$ cat src/rtl/trivium_pkg.sv
// Shared constants and types for the Trivium keystream core.
// State bit s[n] of the algorithm lives at register bit n-1.
package trivium_pkg;

    localparam int KEY_W           = 80;
    localparam int IV_W            = 80;
    localparam int STATE_W         = 288;
    localparam int INIT_ROUNDS_DEF = 1152;

    localparam int TAP_66  = 66;
    localparam int TAP_69  = 69;
    localparam int TAP_91  = 91;
    localparam int TAP_92  = 92;
    localparam int TAP_93  = 93;
    localparam int TAP_162 = 162;
    localparam int TAP_171 = 171;
    localparam int TAP_175 = 175;
    localparam int TAP_176 = 176;
    localparam int TAP_177 = 177;
    localparam int TAP_243 = 243;
    localparam int TAP_264 = 264;
    localparam int TAP_286 = 286;
    localparam int TAP_287 = 287;
    localparam int TAP_288 = 288;

    typedef enum logic [1:0] {
        IDLE,
        INIT,
        RUN
    } trivium_state_t;

    typedef logic [STATE_W-1:0] trivium_reg_t;

    // Key in s1..s80, IV in s94..s173, s286..s288 set, everything else clear.
    function automatic trivium_reg_t load_state(input logic [KEY_W-1:0] key,
                                                input logic [IV_W-1:0]  iv);
        trivium_reg_t s;
        s              = '0;
        s[0 +: KEY_W]  = key;
        s[93 +: IV_W]  = iv;
        s[285 +: 3]    = 3'b111;
        return s;
    endfunction

endpackage

$ cat src/rtl/trivium_round.sv
// One combinational Trivium round: next state plus the keystream bit z.
module trivium_round
    import trivium_pkg::*;
(
    input  trivium_reg_t s_i,
    output trivium_reg_t s_o,
    output logic         z_o
);

    logic t1, t2, t3;
    logic t1_fb, t2_fb, t3_fb;

    assign t1 = s_i[TAP_66-1]  ^ s_i[TAP_93-1];
    assign t2 = s_i[TAP_162-1] ^ s_i[TAP_177-1];
    assign t3 = s_i[TAP_243-1] ^ s_i[TAP_288-1];

    // z uses the linear taps only; the AND terms feed back into the shift.
    assign z_o = t1 ^ t2 ^ t3;

    assign t1_fb = t1 ^ (s_i[TAP_91-1]  & s_i[TAP_92-1])  ^ s_i[TAP_171-1];
    assign t2_fb = t2 ^ (s_i[TAP_175-1] & s_i[TAP_176-1]) ^ s_i[TAP_264-1];
    assign t3_fb = t3 ^ (s_i[TAP_286-1] & s_i[TAP_287-1]) ^ s_i[TAP_69-1];

    assign s_o = {s_i[286:177], t2_fb, s_i[175:93], t1_fb, s_i[91:0], t3_fb};

endmodule

$ cat src/rtl/trivium_keystream_core.sv
// Trivium engine: key/IV load, warm-up, then OUT_W keystream bits per
// accepted valid/ready transfer.
module trivium_keystream_core
    import trivium_pkg::*;
#(
    parameter int OUT_W       = 1,
    parameter int INIT_ROUNDS = INIT_ROUNDS_DEF
) (
    input  logic             clk,
    input  logic             rst,
    input  logic             start,
    input  logic [KEY_W-1:0] key,
    input  logic [IV_W-1:0]  iv,
    output logic             busy,
    output logic [OUT_W-1:0] ks_o,
    output logic             ks_valid,
    input  logic             ks_ready
);

    localparam int N_STEPS = INIT_ROUNDS / OUT_W;
    localparam int CNT_W   = $clog2(N_STEPS + 1);
    localparam logic [CNT_W-1:0] CNT_LAST = CNT_W'(N_STEPS - 1);

    if (!(OUT_W == 1 || OUT_W == 2 || OUT_W == 4 || OUT_W == 8 ||
          OUT_W == 16 || OUT_W == 32 || OUT_W == 64)) begin : g_bad_out_w
        $error("trivium_keystream_core: OUT_W must be 1, 2, 4, 8, 16, 32 or 64");
    end
    if (INIT_ROUNDS % OUT_W != 0) begin : g_bad_rounds
        $error("trivium_keystream_core: INIT_ROUNDS must be a multiple of OUT_W");
    end

    trivium_reg_t        state_q, state_d;
    trivium_state_t      fsm_q, fsm_d;
    logic [CNT_W-1:0]    cnt_q, cnt_d;

    trivium_reg_t        chain [OUT_W+1];
    logic [OUT_W-1:0]    z_word;

    // Round g produces keystream bit g, so ks_o[0] is the earliest bit.
    assign chain[0] = state_q;
    for (genvar g = 0; g < OUT_W; g++) begin : g_round
        trivium_round u_round (
            .s_i (chain[g]),
            .s_o (chain[g+1]),
            .z_o (z_word[g])
        );
    end

    always_comb begin
        // NOTE: every next-state signal gets its hold value first, so no path leaves it unassigned and no latch is inferred.
        state_d = state_q;
        fsm_d   = fsm_q;
        cnt_d   = cnt_q;
        if (start) begin
            state_d = load_state(key, iv);
            cnt_d   = '0;
            fsm_d   = INIT;
        end else begin
            unique case (fsm_q)
                INIT: begin
                    state_d = chain[OUT_W];
                    cnt_d   = cnt_q + CNT_W'(1);
                    if (cnt_q == CNT_LAST) begin
                        fsm_d = RUN;
                    end
                end
                RUN: begin
                    if (ks_ready) begin
                        state_d = chain[OUT_W];
                    end
                end
                default: begin
                end
            endcase
        end
    end

    always_ff @(posedge clk) begin
        // NOTE: the whole 288-bit state is plain flops, not a memory, so resetting it is cheap and keeps outputs deterministic.
        if (!rst) begin
            state_q <= '0;
            fsm_q   <= IDLE;
            cnt_q   <= '0;
        end else begin
            // NOTE: non-blocking assignments so every register updates from the same pre-edge values.
            state_q <= state_d;
            fsm_q   <= fsm_d;
            cnt_q   <= cnt_d;
        end
    end

    assign busy     = (fsm_q == INIT);
    assign ks_valid = (fsm_q == RUN);
    assign ks_o     = ks_valid ? z_word : '0;

endmodule

$ cat config.mk
export PLATFORM = ihp-sg13g2
export DESIGN_NAME = trivium_keystream_core
export DESIGN_NICKNAME = d
export VERILOG_FILES = /design/src/rtl/trivium_pkg.sv /design/src/rtl/trivium_round.sv /design/src/rtl/trivium_keystream_core.sv
export SDC_FILE = /design/constraint.sdc
export NUM_CORES = 1
export LEC_CHECK = 0
export ABC_AREA = 1
export ABC_CLOCK_PERIOD_IN_PS = 900
export BUFFER_PORTS_ARGS = -buffer_cell sg13g2_buf_2
export CAP_MARGIN = 5
export CORE_MARGIN = 17
export CORE_UTILIZATION = 52
export DETAILED_ROUTE_END_ITERATION = 10
export HOLD_SLACK_MARGIN = 0.05
export PLACE_DENSITY = 0.88
export SYNTH_ARGS = -nofsm -noshare
export SYNTH_HDL_FRONTEND = slang
export SYNTH_SLANG_ARGS = --single-unit
export TNS_END_PERCENT = 5
$ cat constraint.sdc
create_clock -name clk -period 0.9 [get_ports clk]
set_input_delay 0.045 -clock clk [delete_from_list [all_inputs] [get_ports clk]]
set_output_delay 0.045 -clock clk [all_outputs]
set_load 0.005 [all_outputs]
==> results of run 1 <==
how the worst min path moves through the flow:
stage / from / to / slack [ns] / cells past startpoint
after CTS: rst / state_q[96]$_SDFFE_PN0P_ / 0.05 / 4
final: rst / state_q[96]$_SDFFE_PN0P_ / 0.11 / 4
after global placement: iv[24] / state_q[117]$_SDFFE_PN0P_ / 0.26 / 3
after detailed placement: iv[8] / state_q[101]$_SDFFE_PN0P_ / 0.26 / 3
after global routing: rst / state_q[96]$_SDFFE_PN0P_ / 0.11 / 4
after floorplan: iv[2] / state_q[95]$_SDFFE_PN0P_ / 0.19 / 2
power groups by stage:
stage               sequential (mW)  combinational, mW  clock (mW)
finish                         19.3               3.86        11.9
detailed placement             19.3               2.01           0
CTS                            19.1               2.76        11.1
global route                   19.3               3.99        12.2
floorplan                      19.2               1.15           0
global placement               19.2               1.92           0
repair_timing:
| action | in CTS | in global routing |
|---|---|---|
| resized for setup | 145 | 215 |
| endpoints found under the setup margin | 299 | 304 |
| pin swaps | 21 | 51 |
| hold endpoints to repair | 159 | 0 |
| setup buffers | 16 | 31 |
| gates cloned | 0 | 0 |
| hold buffers | 160 | 0 |
flip-flops by register name (all words and copies together) (netlist names):
register / flops
cnt_q: 11
fsm_q: 2
state_q: 288
worst max-delay path: stages (launching register included):
cell	delay, ns
dfrbpq_1	0.21
inv_2	0.08
nand2_2	0.08
buf_1	0.10
buf_8	0.08
nor3_2	0.16
nand2_2	0.12
buf_2	0.13
nor2_2	0.13
nor2_1	0.10
nor3_1	0.16
cell usage after synthesis:
cell type  number
nand3_1         3
tiehi           1
buf_8           5
nor3_1          9
xor2_1          1
nor4_1          1
nand2_2         2
a21oi_2         1
nor2_2          2
a221oi_1       46
xnor2_1        10
nor2b_1         6
a22oi_1       116
a21o_1          1
inv_2           3
inv_1         148
a21oi_1       246
inv_4           1
nand2_1       129
buf_2          51
nor2_1         12
o21ai_1       170
buf_1          52
buf_4           6
and2_1          1
dfrbpq_1      301
nor3_2          1
final cells by class:
| type | count | area (um2) | share of cell area [%] |
|---|---|---|---|
| clock buffer | 50 | 2050 | 5.58 |
| sequential | 301 | 14800 | 40.2 |
| timing repair buffer | 592 | 9030 | 24.6 |
| multi-input combinational | 757 | 7870 | 21.4 |
| tie | 301 | 2180 | 5.95 |
| inverter | 152 | 844 | 2.30 |
routing by layer:
layer / part of all wire, % / up-vias / track usage (%)
Metal1: - / 6240 / -
Metal3: 29 / 2207 / 17.8
Metal4: 26 / 94 / 7.61
Metal5: 0.25 / - / 0
Metal2: 44 / 7660 / 45.3
cell families (layout without fill, tap and decap cells):
group | count (synthesis) | in the layout | synth area share [%]
other | 1 | 301 | 0.0305
DFF | 301 | 301 | 62.0
xor gates and xnor gates | 11 | 11 | 0.671
AOI/OAI and AO/OA | 580 | 580 | 24.1
buffers and inverters | 266 | 794 | 7.92
and+or+nand+nor | 166 | 166 | 5.32
layout by cell type, fill, tap and decap left out, drive strengths merged:
master / synthesis / final
a221oi: 46 / 46
inv: 152 / 152
nor4: 1 / 1
nor2: 14 / 14
nor2b: 6 / 6
buf: 114 / 482
nor3: 10 / 10
tiehi: 1 / 301
a21oi: 247 / 247
o21ai: 170 / 170
a21o: 1 / 1
and2: 1 / 1
xor2: 1 / 1
dfrbpq: 301 / 301
nand3: 3 / 3
nand2: 131 / 131
dlygate4sd3: 0 / 160
a22oi: 116 / 116
xnor2: 10 / 10
==> results.txt, run 1 <==
- Run status: complete, but fails checks
* Failing checks: negative setup slack
- Power, Total: 35.1 mW
* Cell types occupying the most area after synthesis: dfrbpq_1 (62%), a21oi_1 (9.4%), o21ai_1 (6.5%)
- For this run, the detailed router's first-pass iteration total came to 5.
- Arrival time at the worst endpoint: roughly 1.6 ns
- Count of standard-cell rows: 56
- In this run the critical register-to-register path is launched from fsm_q[1]$_SDFFE_PP0P_.
- Synthesis produced about 1,300 cells.
- Most area-hungry cell type in the Yosys netlist: dfrbpq_1
* Full die area: 61,500 um2
- Detailed router's first-iteration violation count: 2,620
- Placer Congestion: 0.538
- STA classifies the critical path endpoint as a flip-flop.
- The first global-routing pass estimated 115,000 um of wire.
* CTS H-tree depth: 3
- The later pin in the worst-skew pair is clocked with a latency of about 0.33 ns.
- Cell area power density: 955 nW/um2
- In this run, CTS created clock tree buffers numbering 47.
- In the finished design, the share of the clock period the worst path needs comes to 166%.
- Detailed-route via count: 16,200
- Slew at the pin closest to its max-slew limit: 0.373 ns
- Reg-to-reg setup timing slack: -0.59 ns
- The initial antenna violation count is 0.
- Worst setup margin: -0.591 ns
- Vertical die dimension: 248 um
* Number of global-route vias before repair: 14,000
- The critical path in this run is classified as reg2reg.
* Final hold slack: ~0.11 ns
- In this run switching power makes up 20.1% of total power.
- In this run the power spent charging and discharging nets is approximately 7 mW.
- Count of placed standard cells including taps: roughly 1,900
* Max Buffers Root-to-Sink: 3
- Antenna diode count: 0
- The final-report max-slew violation count came to 0.
- Number of register bits inferred by synthesis: 301
* Count of buffers inserted at the top-level ports: 166
* Maximum number of pins on one net before global-route repair: 9
- Detailed routing placed a total of 28,600 um of wire on Metal3.
- The finished cells cover 36,700 um2.
- Clock-pin slew was measured on the worst setup and hold paths at 0.03 ns.
- CTS saw 301 sinks.
- Setup repair after global routing could not meet its margin everywhere.
- Capturing element of the worst setup path: cnt_q[8]$_SDFFE_PP0P_
- Per report_power, the sequential group accounts for 54.9% of the total.
- Final HPWL from detailed placement: 35,800 um
- TritonCTS built the clock tree.
* Number of max-fanout violations in the final report: 0
- After detailed routing, the average wire length per cell comes to 45.5 um.
- The routed design could run at a clock period as short as about 1.5 ns.
- The total overflow left after global routing is 0.
- In the routed design, unresolved DRC markers number 0.
- Clock tree synthesis selected as its root buffer the cell buf_8.
- Measured on the finished design, the core utilization comes to 81.2%.
- Post-place setup slack: -0.422 ns
- For this run, the number of Yosys warnings is 1.
- Max-cap violations in this run came to 0.
* Total setup violations reported at the end of the flow: 304
- Worst path required time: 1.05 ns
- The number of cells on the worst reg-to-reg path is 10.
* Final routed wirelength across all metal layers: between 90,000 and 100,000 um
* Count of different cell masters after synthesis: 27
- Starting Density: 52.6%
- Dividing the detail-routed via count by the number of cells gives 7.52.
* Filler cell count: around 1,200
- Total negative setup slack: -123.13 ns
- Post-detailed-placement cell area: 29,000 um2
- Post-detailed-route count of antenna-violating nets: 0
- Maximum clock frequency: 671 MHz
- Fraction of final layout cells with drive strength greater than 1: 25.7%
- Across the placement rows, the number of tap cells is 0.
- Largest clock skew in the final design: around 0.027 ns
- In this run the worst path has a maximum fanout of 3.
- Share of the yosys chip area belonging to registers: 62.0%
* Die width: 248 um
* # nets final: 2,316
* Worst setup SP type: flip-flop
- Relative area change from synthesis to final layout: 54.3%
- Destination of the worst register-to-register timing path: cnt_q[8]$_SDFFE_PP0P_
- Global routing used 16.7% of the available tracks across all layers.
- The tightest min-delay check is of the in2reg type.
* Count of final hold-check violations: 0
- After synthesis, the largest area contributor takes up 62.0% of total cell area.
- The synthesized netlist occupies a cell area of approximately 24,000 um2.
* Number of I/O pins: 167
- Slew Limit Headroom: approximately 85%
- The core region is 45,200 um2.
- Combinational logic burns 11.0% of the power.
- VDD sags by at most 33.5 mV.
- Post-route Metal2 wirelength: 43,300 um
- The finished layout holds 2,153 standard cells, fillers aside.
- Per report_power, the clock group accounts for 34.1% of the total.
- Summed over all cells, the static leakage comes to 981 nW.
* Detailed-routed wire length on Metal4: about 26,000 um
- Internal cell power: between 20 and 30 mW
- Synthesized area per cell: 18.0 um2
* Worst setup path startpoint: fsm_q[1]$_SDFFE_PP0P_
(Power assumes the default switching activity.)
==> inputs of run 2 (changes only) <==
CORE_UTILIZATION = 53   (was 52)
CTS_BUF_LIST = sg13g2_buf_8   (was not set)
PLACE_DENSITY = 0.89   (was 0.88)
==> run 2 against run 1 <==
Compared with the run above: the run still ends with negative setup slack unresolved; sequential cell count unchanged; final cell count up 0.65%; clock power down 33%; clock skew down 0.010 ns; cell area down 3.4%; worst hold slack better by 0.032 ns; combinational power down 5%; die area down 1.6%; wire length down 4.6%; clock-buffer cell count unchanged; non-clock buffer count up 14.
==> results.txt, run 2 (synthesis results as in run 1) <==
- Starting Density: 54.2% (+1.6 points)
- The aggregate routed wire length was 93,400 um (-4.6%).
* CTS H-tree depth: 3 (unchanged)
- The post-layout net count came to 2,330 (+0.60%).
- The first-pass detailed-route iteration total came to 5 (unchanged).
- Number of antenna violations at the first check in global routing: 0 (unchanged)
* Most prevalent standard cell on the critical path: buf_8
* Total setup violations reported at the end of the flow: 304 (unchanged)
- Placeable Area: 43,900 um2 (-2.9%)
* Full die area: 60,500 um2 (-1.6%)
* # clock sinks: 301 (unchanged)
* Worst setup path startpoint: fsm_q[1]$_SDFFE_PP0P_
- The worst setup slack after layout is -0.625 ns (-0.0344 ns).
- Start point of the worst min-delay path: iv[1]
* Highest fanout seen on the critical path: 8 (+5)
- The endpoint identified for the worst register-to-register timing path is state_q[60]$_SDFFE_PN0P_.
- The maximum vdd ir drop is 22.5 mV (-33%).
- The count of maximum capacitance violations was 0 (unchanged).
* Hold crit path type: in2reg
- The placed wire-length estimate after detailed placement came to 37,200 um (+4.0%).
* Hold Path Stages: 4 (unchanged)
* Antenna diode count: 0 (unchanged)
* Die width: 246 um (-0.82%)
- R2r worst-path depth: 12 (+2)
* Cell area power density: 870 nW/um2 (-8.9%)
- The critical path goes through inv_2 -> nand2_2 -> inv_2 -> a21oi_2 -> buf_8 -> inv_8 -> nor2_2 -> buf_8 -> buf_4 -> buf_8 -> nand2_1 -> a21oi_1.
* Count of standard-cell rows: 55 (-1.8%)
- The sum of overflow across all layers after global routing was 0 (unchanged).
- Minimum clock period after layout: 1.53 ns (+0.0344 ns)
* Run status: complete, but fails checks
- The total length of routed Metal4 wires came to 23,900 um (-7.0%).
- Reg-to-reg setup timing slack: -0.63 ns (-0.03 ns)
- On the critical path, the stage with the largest delay is an instance of dfrbpq_1.
* Count of final hold-check violations: 0 (unchanged)
- The TritonCTS buffer count came to 47 (unchanged).
- The data required time at the worst endpoint was 1.04 ns (about the same).
- Via/cell ratio: 7.46 (-0.93%)
* Largest stage delay on the critical path: 0.20 ns (about the same)
- TritonCTS built the clock tree.
- CTS root buf: buf_8
- Clk Latency, worst-skew pair: 0.31 ns (-0.02 ns)
- The clock tree skew after final layout is 0.0165 ns (-0.0105 ns).
* Endpoint, Worst Hold: state_q[94]$_SDFFE_PN0P_
- The final-report max-slew violation count is 0 (unchanged).
- The pin count of the biggest net entering global routing was 9 (unchanged).
* Number of global-route vias before repair: 14,300 (+2.1%)
- Max Buffers Root-to-Sink: 3 (unchanged)
* Worst setup SP type: flip-flop
* FF-to-FF Start: fsm_q[1]$_SDFFE_PP0P_
- The number of remaining DRC errors was 0 (unchanged).
- Commonest non-fill, non-tap cells in the layout: tiehi (301), dfrbpq_1 (296), buf_2 (214)
* Total number of tap cells: 0 (unchanged)
- Total routing resource utilization after global routing: 16.9% (+0.24 points)
- The number of max-fanout violations in the final report was 0 (unchanged).
* Wire length on Metal3: 28,300 um (-1.2%)
- The count of nets left with antenna violations after detail routing is 0 (unchanged).
- Mean routed wirelength per cell: 43.1 um (-5.2%)
- The global placer's final weighted congestion is 0.557 (+3.7%).
* Maximum clock frequency: 656 MHz (-2.3%)
- Global-route wire length before repair: 116,000 um (+0.70%)
* Vertical die dimension: 246 um (-0.82%)
- Final Non-Filler Cells: 2,167 (+0.65%)
- The layout filler cell count came to 1,219 (+2.7%).
* Number of I/O pins: 167 (unchanged)
- Final period utilization: 169% (+3.8 points)
- The footprint of the flip-flops and latches came to 14,800 um2 (about the same).
- The clock-pin transition on the worst setup and hold timing paths was 0.04 ns (about the same).
- Reported leakage power: 931 nW (-5.0%)
* Detailed router's first-iteration violation count: 2,678 (+2.2%)
- The share of layout cells above drive strength 1 is 24.8% (-0.90 points).
* Commonest non-fill, non-tap cell in the layout: tiehi
- The number of buffers inserted by port buffering was 166 (unchanged).
* Largest Register: state_q
- In the final layout, the registers with the most flip-flops are state_q: 288 flops, cnt_q: 11 flops, fsm_q: 2 flops.
- By startpoint and endpoint, the worst setup path is classified as reg2reg.
- STA classifies the critical path endpoint as a flip-flop.
- Relative area change from synthesis to final layout: 49.1%
- The highest layer touched by signal routing is Metal5.
* Slew Limit Headroom: 87.9% (+2.8 points)
- Count of placed standard cells including taps: 1,915 (+0.95%)
- Total negative setup slack: -127.73 ns (-4.60 ns)
* Flip-flop count of the largest register after layout: 288 (unchanged)
* Detailed-route via count: 16,200 (-0.28%)
* Unrepaired setup endpoints after global routing: yes
* Post-route Metal2 wirelength: 40,900 um (-5.4%)
* Slew at the pin closest to its max-slew limit: 0.303 ns (-0.0709 ns)
- The final reports fail on negative setup slack.
* Arrival time at the worst endpoint: 1.67 ns (+0.03 ns)
* Multi-input combinational cell area: 7840 um2 (-0.39%)
-- run 2: stage by stage --
step | instance area (um2) | hold WS, ns | worst slack [ns] | total power, mW | util, %
floorplan | 26100 | 0.187 | -0.0745 | 20.3 | -
global placement | 29100 | 0.260 | -0.267 | 21.2 | 66.3
detailed placement | 29200 | 0.260 | -0.779 | 21.3 | 66.4
CTS | 34100 | 0.0589 | -0.345 | 29.2 | 77.6
global route | 35500 | 0.114 | -0.670 | 31.3 | 80.8
finish | 35500 | 0.139 | -0.625 | 30.9 | 80.8
-- run 2: layer usage --
metal,global-route usage [%],vias to the layer above
Metal5,0,-
Metal3,17.9,2147
Metal2,46.4,7682
Metal4,7.78,67
Metal1,-,6259
-- run 2: timing repair --
item | in CTS | in global routing
pin swaps | 19 | 27
hold buffers | 158 | 1
cloned | 0 | 0
gates resized for setup | 145 | 185
endpoints found under the setup margin | 300 | 304
hold endpoints to repair | 158 | 1
setup buffers | 27 | 19
-- run 2: layout make-up --
type                    instances  share of cell area, %
flip-flops and latches        301                   41.6
multi-input cells             757                   22.1
tie cells                     301                   6.16
repair buffers                606                   24.4
clock buffers                  50                   3.32
inverters                     152                   2.39
-- run 2: where the power goes --
part	internal, mW	switching, mW
clock	4.11	3.88
sequential	18.9	0.322
combinational	1.71	1.97
-- run 2: critical path, delay by kind of cell, from the launching register on --
family,cells,cell delay [ns]
AOI/OAI and AO/OA,2,0.31
buffers and inverters,7,0.61
DFF,1,0.20
and+or+nand+nor,3,0.24
-- run 2: how the worst max path moves through the flow --
stage | end | cells past startpoint
floorplan | state_q[161]$_SDFFE_PN0P_ | 11
global placement | state_q[228]$_SDFFE_PP0P_ | 9
detailed placement | state_q[44]$_SDFFE_PN0P_ | 11
CTS | state_q[119]$_SDFFE_PN0P_ | 11
global route | state_q[60]$_SDFFE_PN0P_ | 12
finish | state_q[60]$_SDFFE_PN0P_ | 12
==> inputs of run 3 (changes only) <==
BUFFER_PORTS_ARGS = not set   (was -buffer_cell sg13g2_buf_2)
CORE_UTILIZATION = 57   (was 53)
DONT_BUFFER_PORTS = 1   (was not set)
PLACE_DENSITY = 0.9   (was 0.89)
==> run 3 against run 2 <==
Compared with the run above: the run ends with negative hold slack, max-fanout violations, negative setup slack unresolved; clock skew increased by 0.00065 ns; sequential share of layout area grew 2.9 points; sequential power hardly changed; wire length is 6.5% lower; global-route usage increased by 0.23 points; die area decreased by 6.1%; critical path depth fell by 1; non-clock buffer count decreased by 216; largest power group unchanged.
==> results.txt, run 3 (synthesis results as in run 1) <==
* Run status: complete, but fails checks
- The final reports fail on negative hold slack, max-fanout violations, negative setup slack.
- Number of max-fanout violations in the final report: 1 (+1)
* Placer Congestion: 0.549 (-1.5%)
- Count of final hold-check violations: 7 (+7)
- Number of global-route vias before repair: 13,100 (-8.5%)
* Detailed router's first-iteration violation count: 2,394 (-11%)
* Minimum clock period after layout: 1.49 ns (-0.0316 ns)
- The count of nets left with antenna violations after detail routing was 0 (unchanged).
- STA classifies the critical path startpoint as a flip-flop.
- Commonest non-fill, non-tap cells in the layout: tiehi (301), dfrbpq_1 (298), o21ai_1 (170)
* Full die area: 56,800 um2 (-6.1%)
- Largest clock skew in the final design: 0.0171 ns (+0.000649 ns)
- Worst setup margin: -0.594 ns (+0.0316 ns)
- The initial core utilization came to 58.2% (+4.0 points).
- FF-to-FF Start: fsm_q[1]$_SDFFE_PP0P_
- The worst reg-to-reg path cell count is 11 (-1).
- Clock slew at the register clock pins of the worst setup and hold paths: 0.04 ns (about the same)
- # clock sinks: 301 (unchanged)
- The area of the core region is 40,900 um2 (-6.9%).
- In the final layout, the registers with the most flip-flops are state_q: 288 flops, cnt_q: 11 flops, fsm_q: 2 flops.
- Total number of tap cells: 0 (unchanged)
- The maximum vdd ir drop came to 18.2 mV (-19%).
- Maximum clock frequency: 669 MHz (+2.1%)
- Worst path required time: 1.03 ns (about the same)
* Final HPWL from detailed placement: 34,100 um (-8.5%)
- The number of buffers on the longest clock path came to 3 (unchanged).
- The number of rows in the core area came to 53 (-3.6%).
- Global-route wire length before repair: 109,000 um (-5.7%)
- Via/cell ratio: 7.78 (+4.3%)
* Global-route congestion overflow total: 0 (unchanged)
* Final hold slack: -0.0298 ns (-0.169 ns)
- The aggregate routed wire length came to 87,300 um (-6.5%).
* Slew at the pin closest to its max-slew limit: 0.624 ns (+0.321 ns)
* Final period utilization: 166% (-3.5 points)
- The detailed-route via count came to 15,200 (-6.1%).
- Hold Path Stages: 2 (-2)
- The initial antenna violation count is 0 (unchanged).
* Slew Limit Headroom: 75.1% (-13 points)
- The slowest stage of the critical path is the dfrbpq_2 cell.
* CTS H-tree depth: 3 (unchanged)
- The most numerous cell type found on the critical path is nand2_2.
- The worst setup path is captured at a flip-flop.
- For hold timing, the worst endpoint is state_q[38]$_SDFFE_PN0P_.
* Max-cap check violation count: 0 (unchanged)
- Crit-path cells: inv_4 -> nand2_2 -> buf_1 -> buf_8 -> nor2_2 -> nand3_1 -> nor2b_1 -> nand3_1 -> nand2_2 -> nand2_2 -> nor2b_1
* Clock buffers created by TritonCTS: 47 (unchanged)
- The cell family contributing the most delay on the critical path is simple AND/OR/NAND/NOR gates.
- Count of placed standard cells including taps: 1,707 (-11%)
- Unrepaired setup endpoints after global routing: yes
- The cell area after placement was 27,300 um2 (-6.2%).
- The arrival time of data at the critical path endpoint came to 1.63 ns (-0.04 ns).
- CTS root buf: buf_8
* Largest Register: state_q
- Reg-to-reg setup timing slack: -0.59 ns (+0.03 ns)
- In this run the critical register-to-register path is captured at cnt_q[10]$_SDFFE_PP0P_.
- The number of remaining DRC errors is 0 (unchanged).
* Storage element area: 14,800 um2 (about the same)
- TritonCTS built the clock tree.
* Multi-input combinational cell area: 7750 um2 (-1.1%)
- The critical path buffer and inverter count came to 3 (-4).
- Maximum number of pins on one net before global-route repair: 123 (+114)
- The core utilization of the finished layout came to 81.1% (+0.35 points).
- Post-place setup slack: -0.540 ns (+0.239 ns)
- The most critical setup path has its startpoint at fsm_q[1]$_SDFFE_PP0P_.
- The chip width is 238 um (-3.1%).
- Cell area power density: 917 nW/um2 (+5.4%)
- The min-delay analysis places its worst path in the category in2reg.
- Start point of the worst min-delay path: start
- Pre-Repair DR Iteration Count: 5 (unchanged)
* Critical Setup Path Class: reg2reg
- Filler cell count: 1,154 (-5.3%)
- # nets final: 2,114 (-9.3%)
- Final Max Slew Viols: 0 (unchanged)
- The global routing usage summed across all routing layers is 17.2% (+0.23 points).
- Antenna diode count: 0 (unchanged)
- The critical-path maximum fanout is 3 (-5).
* Commonest non-fill, non-tap cell in the layout: tiehi
* Reported leakage power: 838 nW (-10%)
- Total setup violations reported at the end of the flow: 304 (unchanged)
- Fraction of final layout cells with drive strength greater than 1: 17.2% (-7.6 points)
- Mean routed wirelength per cell: 44.7 um (+3.8%)
- The number of standard cells in the final layout excluding fillers is 1,951 (-10%).
* Vertical die dimension: 238 um (-3.1%)
- Flip-flop count of the largest register after layout: 288 (unchanged)
- The largest stage delay on the critical path was 0.20 ns (about the same).
* Count of buffers inserted at the top-level ports: 0 (-100%)
- The final non-filler cell area is 33,200 um2 (-6.5%).
- The insertion delay to the later sink of the worst-skew pair came to 0.30 ns (about the same).
- The number of top-level pins was 167 (unchanged).
- Compared with the post-synthesis result, the final layout area differs by 39.4%.
run 3: changes by cell type in the layout (fill, tap and decap cells not counted), moves of 2 or more:
cell / previous run / this run
dlygate4sd3_1: 159 / 161
buf_8: 139 / 132
a21oi_2: 96 / 79
dfrbpq_2: 5 / 3
nand2_1: 102 / 97
buf_4: 10 / 19
buf_1: 110 / 77
nand2_2: 29 / 34
buf_2: 214 / 35
dfrbpq_1: 296 / 298
buf_16: 24 / 16
a21oi_1: 151 / 168
run 3: stage by stage:
stage	TNS (ns)	power (mW)
2_1_floorplan	-14.06	20.3
3_3_place_gp	-47.17	20.8
3_5_place_dp	-74.66	20.9
4_1_cts	-66.85	28.8
5_1_grt	-130.16	30.8
6_report	-112.49	30.4
run 3: area by class of cell:
type                       count  share of cell area [%]
sequential                   301                    44.5
multi-input combinational    757                    23.4
timing repair buffer         390                    19.4
tie                          301                    6.59
clock buffer                  50                    3.56
inverter                     152                    2.57
run 3: metal layers:
| metal | vias up | routed length [um] | track usage (%) |
|---|---|---|---|
| Metal5 | - | 200 | 0 |
| Metal2 | 7229 | 39500 | 47.5 |
| Metal1 | 5825 | - | - |
| Metal3 | 2061 | 26600 | 18.2 |
| Metal4 | 56 | 21000 | 7.33 |
run 3: how the worst max path moves through the flow:
| stage | to | cells past startpoint |
|---|---|---|
| 6_report | cnt_q[10]$_SDFFE_PP0P_ | 11 |
| 5_1_grt | cnt_q[10]$_SDFFE_PP0P_ | 11 |
| 4_1_cts | state_q[55]$_SDFFE_PN0P_ | 11 |
| 3_5_place_dp | state_q[172]$_SDFFE_PN0P_ | 10 |
| 3_3_place_gp | state_q[21]$_SDFFE_PN0P_ | 9 |
| 2_1_floorplan | state_q[161]$_SDFFE_PN0P_ | 11 |
run 3: what timing repair did:
item | in CTS | in global routing
setup buffers | 14 | 20
gates resized for setup | 116 | 164
pin swaps | 19 | 21
hold endpoints to repair | 160 | 29
endpoints found under the setup margin | 297 | 304
hold buffers | 160 | 1
run 3: power breakdown:
part / switching (mW) / internal [mW]
clock: 3.94 / 4.11
combinational: 1.75 / 1.42
sequential: 0.333 / 18.9
total: 6.02 / 24.4
